**src/rtl/gpt_pkg.sv**
```systemverilog
// gpt_pkg
// Shared definitions for the general-purpose timer blocks.
//   - ic_pol_e  : input-capture edge polarity select
//   - GPT_CNT_W : default timer counter / capture register width
//   - GPT_FLT_W : default input filter length / filter counter width
//   - ic_edge_sel() : picks the active edge out of rise/fall per polarity
package gpt_pkg;

    localparam int GPT_CNT_W = 16;
    localparam int GPT_FLT_W = 4;

    typedef enum logic [1:0] {
        IC_RISE = 2'b00,
        IC_FALL = 2'b01,
        IC_BOTH = 2'b10,
        IC_RSVD = 2'b11
    } ic_pol_e;

    // The reserved encoding behaves like rising-edge capture.
    function automatic logic ic_edge_sel(input ic_pol_e pol, input logic rise, input logic fall);
        logic sel;
        case (pol)
            IC_FALL: sel = fall;
            IC_BOTH: sel = rise | fall;
            default: sel = rise;
        endcase
        return sel;
    endfunction

endpackage

```
**src/rtl/ic_filter.sv**
```systemverilog
// ic_filter
// Digital glitch filter for one synchronised timer input. The filtered level
// only follows the input after it has disagreed on `len` consecutive
// sampling ticks (len of 0 or 1 means the first mismatching tick wins).
// Ports:
//   clk_i, rst_i : timer clock, synchronous active-high reset
//   en           : channel enable; when low the level tracks din directly
//   tick         : one-cycle sampling strobe (filter time base)
//   din          : synchronised input level
//   len          : filter length in ticks
//   lvl          : filtered level
module ic_filter
    import gpt_pkg::*;
#(
    parameter int FLT_W = GPT_FLT_W
) (
    input  logic             clk_i,
    input  logic             rst_i,
    input  logic             en,
    input  logic             tick,
    input  logic             din,
    input  logic [FLT_W-1:0] len,
    output logic             lvl
);

    logic [FLT_W-1:0] fcnt;
    logic [FLT_W:0]   fcnt_inc;

    // One extra bit so the compare against len cannot wrap.
    assign fcnt_inc = {1'b0, fcnt} + 1'b1;

    always_ff @(posedge clk_i) begin
        if (rst_i) begin
            lvl  <= 1'b0;
            fcnt <= '0;
        end else if (!en) begin
            // Track the input while disabled so enabling never shows an edge.
            lvl  <= din;
            fcnt <= '0;
        end else if (tick) begin
            if (din != lvl) begin
                // len is compared live, so a length change applies to the
                // count already accumulated.
                if (fcnt_inc >= {1'b0, len}) begin
                    lvl  <= din;
                    fcnt <= '0;
                end else if (fcnt != {FLT_W{1'b1}}) begin
                    fcnt <= fcnt_inc[FLT_W-1:0];
                end
            end else begin
                fcnt <= '0;
            end
        end
    end

endmodule

```
**src/rtl/input_capture_channel.sv**
```systemverilog
// input_capture_channel
// One input-capture channel of the general-purpose timer: two-flop input
// synchroniser, tick-based digital filter, edge detector and capture
// register with sticky capture / overcapture flags.
// Ports:
//   clk_i, rst_i : timer clock, synchronous active-high reset
//   cce_i        : channel enable; 0 suppresses captures
//   tick_i       : filter sampling strobe from the prescaler divider
//   ti_i         : asynchronous timer input pin
//   icf_i        : filter length in ticks (0 and 1 = unfiltered)
//   ccp_i        : edge select (ic_pol_e encoding)
//   cnt_i        : current timer counter value
//   flag_clr_i   : one-cycle pulse clearing both flags
//   ccr_o        : capture register
//   capture_o    : one-cycle pulse in the cycle ccr_o is updated
//   ccif_o       : sticky capture flag
//   ccof_o       : sticky overcapture flag
module input_capture_channel
    import gpt_pkg::*;
#(
    parameter int CNT_W = GPT_CNT_W,
    parameter int FLT_W = GPT_FLT_W
) (
    input  logic             clk_i,
    input  logic             rst_i,
    input  logic             cce_i,
    input  logic             tick_i,
    input  logic             ti_i,
    input  logic [FLT_W-1:0] icf_i,
    input  logic [1:0]       ccp_i,
    input  logic [CNT_W-1:0] cnt_i,
    input  logic             flag_clr_i,
    output logic [CNT_W-1:0] ccr_o,
    output logic             capture_o,
    output logic             ccif_o,
    output logic             ccof_o
);

    logic s1;
    logic s2;
    logic flt_lvl;
    logic flt_prev;
    logic rise;
    logic fall;
    logic cap_evt;

    ic_filter #(
        .FLT_W (FLT_W)
    ) u_filter (
        .clk_i (clk_i),
        .rst_i (rst_i),
        .en    (cce_i),
        .tick  (tick_i),
        .din   (s2),
        .len   (icf_i),
        .lvl   (flt_lvl)
    );

    always_comb begin
        rise    = flt_lvl & ~flt_prev;
        fall    = ~flt_lvl & flt_prev;
        cap_evt = cce_i & ic_edge_sel(ic_pol_e'(ccp_i), rise, fall);
    end

    always_ff @(posedge clk_i) begin
        if (rst_i) begin
            s1        <= 1'b0;
            s2        <= 1'b0;
            flt_prev  <= 1'b0;
            ccr_o     <= '0;
            capture_o <= 1'b0;
            ccif_o    <= 1'b0;
            ccof_o    <= 1'b0;
        end else begin
            s1        <= ti_i;
            s2        <= s1;
            // While disabled the filter level loads s2, so the previous
            // level must load the same value to avoid a false edge.
            flt_prev  <= cce_i ? flt_lvl : s2;
            capture_o <= cap_evt;
            if (cap_evt) begin
                ccr_o <= cnt_i;
            end
            // A capture wins over a clear for ccif; a clear wins for ccof.
            ccif_o <= cap_evt | (ccif_o & ~flag_clr_i);
            ccof_o <= (cap_evt & ccif_o & ~flag_clr_i) | (ccof_o & ~flag_clr_i);
        end
    end

endmodule
```
**config.mk**
```make
export PLATFORM = ihp-sg13g2
export DESIGN_NAME = input_capture_channel
export DESIGN_NICKNAME = d
export VERILOG_FILES = /design/src/rtl/gpt_pkg.sv /design/src/rtl/ic_filter.sv /design/src/rtl/input_capture_channel.sv
export SDC_FILE = /design/constraint.sdc
export NUM_CORES = 1
export LEC_CHECK = 0
export BUFFER_PORTS_ARGS = -buffer_cell sg13g2_buf_4
export CAP_MARGIN = 25
export CORE_MARGIN = 24
export CORE_UTILIZATION = 51
export CTS_BUF_LIST = sg13g2_buf_8 sg13g2_buf_16
export DETAILED_ROUTE_END_ITERATION = 16
export MAX_ROUTING_LAYER = Metal4
export PLACE_DENSITY = 0.8
export RECOVER_POWER = 100
export SLEW_MARGIN = 0
export SYNTH_ARGS = -nofsm -noshare
export SYNTH_HDL_FRONTEND = slang
export SYNTH_SLANG_ARGS = --single-unit
```
**constraint.sdc**
```tcl
create_clock -name clk_i -period 1.25 [get_ports clk_i]
set_input_delay 0.125 -clock clk_i [delete_from_list [all_inputs] [get_ports clk_i]]
set_output_delay 0.125 -clock clk_i [all_outputs]
set_load 0.1 [all_outputs]
```
==> reports/metrics.yaml, run 1 <==
min_to: "s1"
ys_ff_latch: 27
cts_made_buffers: 5
layout.cells.non_filler: 231
slew_headroom_pct: 82.5
num_antenna_cells: 0
worst_slew_pin_slew_ps: 438
post-dp-hpwl_mm: 4.21
clock_sinks: 27
crit_required_ps: 1260
yosysUniqueCellTypes: 24
antenna_found_initial: 0
powerDensity_nw_per_um2: 562
max_freq_mhz: 831
peakVddDrop_mv: 11.0
ctsHtreeMaxLevel: 2
min_path_type: "in2reg"
p_clk_share_pct: 27.3
cts_tree: "done"
die_h_um: 116
die-area_um2: 13600
reg2reg_to: "u_filter.fcnt[1]"
hp-start: "ti_i"
routabilityCongestion: 0.655
maxCapViolCount: 0
synth_area_um2: 2390
fanout_violations: 0
clock_tree.buffer_depth: 2
pin_count: 47
p_leak_nw: 88.8
ant_nets: 0
min_path_cells: 2
synthFlopType: "dfrbpq_1"
routed_via_density: 5.19
hold_violations: 0
cts_resized: 0
dp_cells: 222
grt_usage_pct: 7.59
crit_arrival_ps: 1220
synth-seq-area-share_pct: 55.4
synth.most_common_cell: "nand2_1"
grt_pass1_wl_mm: 8.11
min_period_ps: 1200
synth_common_cells: "nand2_1, dfrbpq_1, a21oi_1"
synthTopCellsByArea: "dfrbpq_1, nand2_1, a21oi_1"
die_w_um: 116
startpoint_type: "flop"
fin_util_pct: 73.9
wirelength_mm: 5.09
yosys.area.top_type: "dfrbpq_1"
finalMaxSlewViolations: 0
clock_latency_ps: 140
cp-end-kind: "flop"
seqPwrFrac_pct: 65.4
initial_core_util_pct: 54.6
tapCellCount: 0
drc: 0
routedWlPerCell_um: 22.0
status: "completed"
drive_gt1_share_pct: 14.7
r2r_cells: 7
period_share_pct: 96.2
switchingPower_mw: 0.277
yosys_warnings: 1
clk_pin_slew_ps: 30
core_um2: 4380
syn2layout_area_growth_pct: 35.4
swShare_pct: 15.3
firstDrtPassIters: 5
grt_max_degree: 9
num_rows: 17
fin_skew_ps: 1.93
nets: 260
globalRouteOverflowTotal: 0
ff2ff_setup_slack_ps: 50
internal_power_mw: 1.54
syn-instance-count: 147
drt_iter0_markers: 55
worstSetupPathType: "reg2reg"
comb_power_share_pct: 7.3
cts_root_buf: "buf_8"
synth_top_area_share_pct: 55.4
critPathMaxFanout: 7
final-setup-viol-count: 0
io_buffers: 46
grt_pass1_vias: 1252
syn_area_per_cell_um2: 16.3
vias: 1199
r2r_start: "u_filter.fcnt[2]"
## cell usage in the layout (no fill, tap or decap), drive strengths merged, types with 6 or more instances in the layout
cell type	instances
a21oi	26
buf	63
dfrbpq	27
inv	6
nand2	40
nand2b	8
nor2	6
nor2b	6
tiehi	27
## worst max-delay path, cell delays in order (launching register included)
cell and delay [ps]:
dfrbpq_1 260, o21ai_1 100, and2_1 90, or3_1 180
a221oi_1 180, buf_2 130, o21ai_1 60, a21oi_1 80
## registers in the layout (all words and copies together) (netlist names)
signal / flops
capture_o: 1
ccif_o: 1
ccof_o: 1
ccr_o: 16
flt_prev: 1
s1: 1
s2: 1
u_filter.fcnt: 4
u_filter.lvl: 1
## power groups by stage
stage	logic (mW)	clock network, mW	registers, mW
2_1_floorplan	0.0429	0	1.22
3_3_place_gp	0.134	0	1.20
3_5_place_dp	0.137	0	1.20
4_1_cts	0.137	0.511	1.19
5_1_grt	0.144	0.550	1.19
6_report	0.132	0.497	1.19
## cell families (layout without fill, tap and decap cells)
group / after synthesis / count (layout) / synth area share [%]
AO/OA/AOI/OAI: 36 / 36 / 14.7
XOR/XNOR: 3 / 3 / 1.82
buffers and inverters: 11 / 69 / 4.40
flip-flops: 27 / 27 / 55.4
other: 1 / 27 / 0.304
AND/OR/NAND/NOR: 69 / 69 / 23.5
## per-layer routing
metal   wire length [um]  track usage [%]
Metal5                 0                -
Metal4               146                0
Metal3              2200             8.24
Metal2              2740             14.3
## how the worst max path moves through the flow
stage | slack (ps) | endpoint | from | depth (start not counted)
6_report | 50 | u_filter.fcnt[1] | u_filter.fcnt[2] | 7
5_1_grt | -10 | u_filter.fcnt[2] | u_filter.fcnt[2] | 7
4_1_cts | 20 | u_filter.fcnt[1] | u_filter.fcnt[2] | 6
3_5_place_dp | 90 | u_filter.fcnt[0] | u_filter.fcnt[2] | 6
3_3_place_gp | 170 | u_filter.fcnt[0] | u_filter.fcnt[2] | 6
2_1_floorplan | 240 | u_filter.fcnt[0] | u_filter.fcnt[1] | 7
## cell type report
cell class,instances,area [um^2]
Fill cell,205,1140
Inverter,5,27.2
Multi-Input combinational cell,108,954
Sequential cell,27,1320
Clock buffer,5,118
Timing Repair Buffer,58,611
Tie cell,27,196
Clock inverter,1,5.44
## stage by stage
| step | TNS [ps] | setup slack [ps] | power [mW] | cell area (um^2) | hold WS [ps] |
|---|---|---|---|---|---|
| 3_3_place_gp | 0 | 172 | 1.33 | 3250 | 254 |
| 4_1_cts | 0 | 24.7 | 1.84 | 3370 | 121 |
| 3_5_place_dp | 0 | 86.1 | 1.34 | 3250 | 254 |
| 2_1_floorplan | 0 | 243 | 1.27 | 2580 | 215 |
| 5_1_grt | -27.5 | -10.1 | 1.88 | 3240 | 121 |
| 6_report | 0 | 47.1 | 1.82 | 3240 | 132 |
## repair_timing
item                                    CTS  global route
endpoints found under the setup margin    0             3
setup buffers                             0             3
hold buffers                              0             0
(Power assumes the default switching activity.)
==> run 2: changes to the inputs <==
--- a/config.mk
+++ b/config.mk
@@ -11,7 +11,6 @@
 export CORE_UTILIZATION = 51
 export CTS_BUF_LIST = sg13g2_buf_8 sg13g2_buf_16
 export DETAILED_ROUTE_END_ITERATION = 16
-export MAX_ROUTING_LAYER = Metal4
 export PLACE_DENSITY = 0.8
 export RECOVER_POWER = 100
 export SLEW_MARGIN = 0
==> run 2 against run 1 <==
  * Power about the same
  * Wire length grew 0.29%
  * Global-route usage down 2.1 points
  * Critical path depth is the same
  * Clock power is essentially flat
  * Clock skew hardly changed
  * Worst setup slack better by 2.0 ps
  * Sequential cell count unchanged
  * Sequential power about the same
  * Register-to-register slack is essentially flat
  * Core utilization unchanged
==> reports/metrics.yaml, run 2 (same netlist as run 1, synthesis figures left out) <==
status: "completed"
fanout_violations: 0  # unchanged
fin_util_pct: 73.9  # unchanged
clock_latency_ps: 140  # about the same
switchingPower_mw: 0.278  # +0.43%
crit_path_cell_trace: "o21ai_1 -> and2_1 -> or3_1 -> a221oi_1 -> buf_2 -> o21ai_1 -> a21oi_1"
ctsHoldBuffers: 0  # unchanged
firstDrtPassIters: 4  # -1
dp_cells: 222  # unchanged
clock_sinks: 27  # unchanged
ctsHtreeMaxLevel: 2  # unchanged
wirelength_mm: 5.10  # +0.29%
drive_gt1_share_pct: 14.7  # unchanged
post-dp-hpwl_mm: 4.21  # unchanged
post-place-ws_ps: 86.1  # unchanged
nets: 260  # unchanged
pin_count: 47  # unchanged
routed_via_density: 5.16  # -0.67%
num_rows: 17  # unchanged
die_w_um: 116  # unchanged
fin_skew_ps: 2.17  # +0.243 ps
clock_tree.buffer_depth: 2  # unchanged
fill_cells: 205  # unchanged
final_common_cell: "nand2_1"
final-setup-viol-count: 0  # unchanged
cts_made_buffers: 5  # unchanged
cp_num_buf_inv: 1  # unchanged
seqCellArea_um2: 1320  # unchanged
tns_ps: 0  # unchanged
min_to: "s1"
whs_ps: 132  # -0.179 ps
die_h_um: 116  # unchanged
placed_cell_area_um2: 3250  # unchanged
reg2reg_to: "u_filter.fcnt[1]"
r2r_start: "u_filter.fcnt[2]"
antenna_found_initial: 0  # unchanged
p_clk_share_pct: 27.4  # about the same
worst_path_most_repeated_cell: "o21ai_1"
core_um2: 4380  # unchanged
io_buffers: 46  # unchanged
largest-register: "ccr_o"
crit_arrival_ps: 1220  # about the same
grt_max_degree: 9  # unchanged
multiInputGateArea_um2: 954  # unchanged
tapCellCount: 0  # unchanged
reg_top3: "ccr_o x16, u_filter.fcnt x4"
layout.cells.non_filler: 231  # unchanged
cts_resized: 0  # unchanged
initial_core_util_pct: 54.6  # unchanged
worst_slew_pin_slew_ps: 438  # +0.302 ps
hold_violations: 0  # unchanged
final_cell_mix: "nand2_1, buf_1, dfrbpq_1, tiehi"
powerDensity_nw_per_um2: 562  # about the same
grt_usage_pct: 5.46  # -2.1 points
r2r_cells: 7  # unchanged
globalRouteOverflowTotal: 0  # unchanged
grt_pass1_vias: 1244  # -0.64%
worstSetupPathType: "reg2reg"
largest_reg_flops: 16  # unchanged
critPathMaxFanout: 7  # unchanged
maxCapViolCount: 0  # unchanged
crit_start: "u_filter.fcnt[2]"
vias: 1191  # -0.67%
p_leak_nw: 88.8  # unchanged
internal_power_mw: 1.54  # about the same
setup_ws_ps: 49.1  # +1.99 ps
slowest_stage: "dfrbpq_1"
ant_nets: 0  # unchanged
drt_iter0_markers: 67  # +22%
finalMaxSlewViolations: 0  # unchanged
comb_power_share_pct: 7.3  # about the same
ff2ff_setup_slack_ps: 50  # about the same
min_path_type: "in2reg"
hp-start: "ti_i"
design_power_total_mw: 1.82  # about the same
drc: 0  # unchanged
cp.depth: 7  # unchanged
syn2layout_area_growth_pct: 35.4  # unchanged
min_period_ps: 1200  # -1.99 ps
swShare_pct: 15.3  # +0.055 points
crit_required_ps: 1270  # about the same
startpoint_type: "flop"
crit_family: "compound AO/OA/AOI/OAI gates"
routedWlPerCell_um: 22.1  # +0.29%
num_antenna_cells: 0  # unchanged
slowest_delay_ps: 250  # about the same
clk_pin_slew_ps: 30  # about the same
cp-end-kind: "flop"
cts_root_buf: "buf_8"
peakVddDrop_mv: 11.0  # about the same
routabilityCongestion: 0.528  # -19%
seqPwrFrac_pct: 65.4  # about the same
fin_area_um2: 3240  # unchanged
die-area_um2: 13600  # unchanged
cts_tree: "done"
max_freq_mhz: 833  # +0.17%
period_share_pct: 96.1  # -0.16 points
grt_pass1_wl_mm: 8.11  # about the same
min_path_cells: 2  # unchanged
slew_headroom_pct: 82.5  # about the same
-- run 2: cell counts in the layout (fill, tap and decap cells not counted) --
Identical to the previous run, type by type.
-- run 2: layout make-up --
type | instances | share of cell area, %
Timing Repair Buffer | 58 | 18.9
Sequential cell | 27 | 40.9
Multi-Input combinational cell | 108 | 29.5
Clock buffer | 5 | 3.65
Clock inverter | 1 | 0.168
Tie cell | 27 | 6.06
Inverter | 5 | 0.841
-- run 2: what timing repair did --
item	CTS	global route
endpoints found under the hold margin	0	0
endpoints found under the setup margin	0	3
setup buffers	0	3
-- run 2: power groups by stage --
| stage | Sequential, mW | Combinational (mW) | Clock [mW] |
|---|---|---|---|
| after floorplan | 1.22 | 0.0429 | 0 |
| after global placement | 1.20 | 0.134 | 0 |
| after detailed placement | 1.20 | 0.137 | 0 |
| after CTS | 1.19 | 0.137 | 0.511 |
| after global routing | 1.19 | 0.144 | 0.552 |
| final | 1.19 | 0.132 | 0.498 |
-- run 2: routing by layer --
| layer | wire (um) | GRT usage [%] | up-vias |
|---|---|---|---|
| Metal4 | 109 | 0 | 0 |
| Metal3 | 2220 | 8.24 | 34 |
| Metal5 | 0 | 0 | - |
| Metal2 | 2770 | 14.3 | 503 |
| Metal1 | - | - | 654 |
-- run 2: worst register-to-register path, stage by stage (launching register included) --
cell	delay [ps]
dfrbpq_1	250
o21ai_1	90
and2_1	90
or3_1	180
a221oi_1	180
buf_2	130
o21ai_1	60
a21oi_1	80
-- run 2: worst max-delay path by stage --
stage | to | slack [ps]
final | u_filter.fcnt[1] | 50
after floorplan | u_filter.fcnt[0] | 240
after CTS | u_filter.fcnt[1] | 20
after global placement | u_filter.fcnt[0] | 170
after detailed placement | u_filter.fcnt[0] | 90
after global routing | u_filter.fcnt[2] | -10
==> run 3: changes to the inputs <==
--- a/config.mk
+++ b/config.mk
@@ -12,7 +12,8 @@
 export CTS_BUF_LIST = sg13g2_buf_8 sg13g2_buf_16
 export DETAILED_ROUTE_END_ITERATION = 16
 export PLACE_DENSITY = 0.8
-export RECOVER_POWER = 100
+export RECOVER_POWER = 50
+export SKIP_LAST_GASP = 1
 export SLEW_MARGIN = 0
 export SYNTH_ARGS = -nofsm -noshare
 export SYNTH_HDL_FRONTEND = slang
==> run 3 against run 2 <==
  * Die area did not move
  * Largest power group unchanged
  * Clock-buffer cell count did not move
  * Critical endpoint unchanged
  * Hold slack got worse by 0.78 ps
  * Highest routed layer unchanged
==> reports/metrics.yaml, run 3 (same netlist as run 1, synthesis figures left out) <==
status: "completed"
wl_metal4_um: 90  # -17%
ctsHtreeMaxLevel: 2  # unchanged
grt_max_degree: 9  # unchanged
worstSetupPathType: "reg2reg"
cp-end-kind: "flop"
nets: 260  # unchanged
routabilityCongestion: 0.528  # unchanged
p_leak_nw: 88.4  # -0.38%
cts_tree: "done"
routedWlPerCell_um: 22.1  # unchanged
hold_violations: 0  # unchanged
cts_resized: 0  # unchanged
fill_cells: 201  # -2.0%
slew_headroom_pct: 82.5  # about the same
die_w_um: 116  # unchanged
cts_root_buf: "buf_8"
powerDensity_nw_per_um2: 559  # -0.60%
routed_via_density: 5.11  # -0.92%
ant_nets: 0  # unchanged
num_antenna_cells: 0  # unchanged
final_cell_mix: "nand2_1, buf_1, dfrbpq_1, tiehi, buf_4"
clock_latency_ps: 150  # about the same
grt_pass1_vias: 1244  # unchanged
design_power_total_mw: 1.82  # +0.18%
tns_ps: 0  # unchanged
hp-start: "ti_i"
grt_pass1_wl_mm: 8.11  # unchanged
crit_arrival_ps: 1220  # about the same
ff2ff_setup_slack_ps: 50  # about the same
pin_count: 47  # unchanged
core_um2: 4380  # unchanged
critPathMaxFanout: 7  # unchanged
drt_iter0_markers: 60  # -10%
final-setup-viol-count: 0  # unchanged
syn2layout_area_growth_pct: 36.4
antenna_found_initial: 0  # unchanged
drive_gt1_share_pct: 16.0  # +1.3 points
largest-register: "ccr_o"
maxCapViolCount: 0  # unchanged
die-area_um2: 13600  # unchanged
die_h_um: 116  # unchanged
grt_usage_pct: 5.46  # unchanged
finalMaxSlewViolations: 0  # unchanged
globalRouteOverflowTotal: 0  # unchanged
reg_top3: "ccr_o x16, u_filter.fcnt x4"
vias: 1180  # -0.92%
min_path_cells: 2  # unchanged
fanout_violations: 0  # unchanged
worst_slew_pin_slew_ps: 438  # +0.0913 ps
wl_metal2_mm: 2.82  # +1.7%
peakVddDrop_mv: 11.0  # about the same
largest_reg_flops: 16  # unchanged
reg2reg_to: "u_filter.fcnt[1]"
crit_required_ps: 1270  # about the same
clk_pin_slew_ps: 30  # about the same
placed_cell_area_um2: 3250  # unchanged
period_share_pct: 95.9  # -0.22 points
fin_skew_ps: 2.23  # +0.0603 ps
r2r_cells: 7  # unchanged
io_buffers: 46  # unchanged
wirelength_mm: 5.10  # unchanged
firstDrtPassIters: 4  # unchanged
tapCellCount: 0  # unchanged
initial_core_util_pct: 54.6  # unchanged
max_freq_mhz: 835  # +0.23%
startpoint_type: "flop"
post-dp-hpwl_mm: 4.21  # unchanged
min_period_ps: 1200  # -2.71 ps
fin_area_um2: 3260  # +0.79%
min_path_type: "in2reg"
final_common_cell: "nand2_1"
clock_tree.buffer_depth: 2  # unchanged
num_rows: 17  # unchanged
clock_sinks: 27  # unchanged
cts_made_buffers: 5  # unchanged
wl_metal3_mm: 2.20  # -1.2%
drc: 0  # unchanged
min_to: "s1"
r2r_start: "u_filter.fcnt[2]"
-- run 3: metal layers --
layer	up-vias	global-route usage, %	part of all wire (%)
Metal2	495	14.3	55
Metal3	32	8.24	43
Metal5	-	0	0
Metal4	0	0	1.8
Metal1	653	-	-
-- run 3: worst max-delay path by stage --
stage	from	end	slack (ps)	depth (start not counted)
floorplan	u_filter.fcnt[1]	u_filter.fcnt[0]	240	7
global placement	u_filter.fcnt[2]	u_filter.fcnt[0]	170	6
detailed placement	u_filter.fcnt[2]	u_filter.fcnt[0]	90	6
CTS	u_filter.fcnt[2]	u_filter.fcnt[1]	20	6
global route	u_filter.fcnt[2]	u_filter.fcnt[2]	-10	7
finish	u_filter.fcnt[2]	u_filter.fcnt[1]	50	7
-- run 3: worst max-delay path, cell delays in order (launching register included) --
cell	delay [ps]
dfrbpq_1	260
o21ai_1	90
and2_1	90
or3_1	180
a221oi_1	180
buf_2	130
o21ai_1	60
a21oi_1	70
-- run 3: through the flow --
step	utilization (%)	hold WS [ps]	setup WS [ps]	cells
after floorplan	-	215	243	173
after global placement	74.2	254	172	222
after detailed placement	74.2	254	86.1	222
after CTS	77.1	121	24.7	228
after global routing	74.4	121	-10.3	231
final	74.4	131	51.8	231
-- run 3: power breakdown --
group	internal (mW)	switching, mW
Sequential	1.18	0.00428
Combinational	0.0595	0.0739
Clock	0.298	0.202
-- run 3: area by class of cell --
class / instances / area (um^2) / share of cell area (%)
Sequential cell: 27 / 1320 / 40.6
Multi-Input combinational cell: 108 / 954 / 29.3
Timing Repair Buffer: 58 / 637 / 19.5
Tie cell: 27 / 196 / 6.01
Clock buffer: 5 / 118 / 3.62
Inverter: 5 / 27.2 / 0.835
Clock inverter: 1 / 5.44 / 0.167
-- run 3: what timing repair did --
action | 4_1_cts | 5_1_grt
setup endpoints to repair | 0 | 3
setup buffers | 0 | 3
hold buffers | 0 | 0
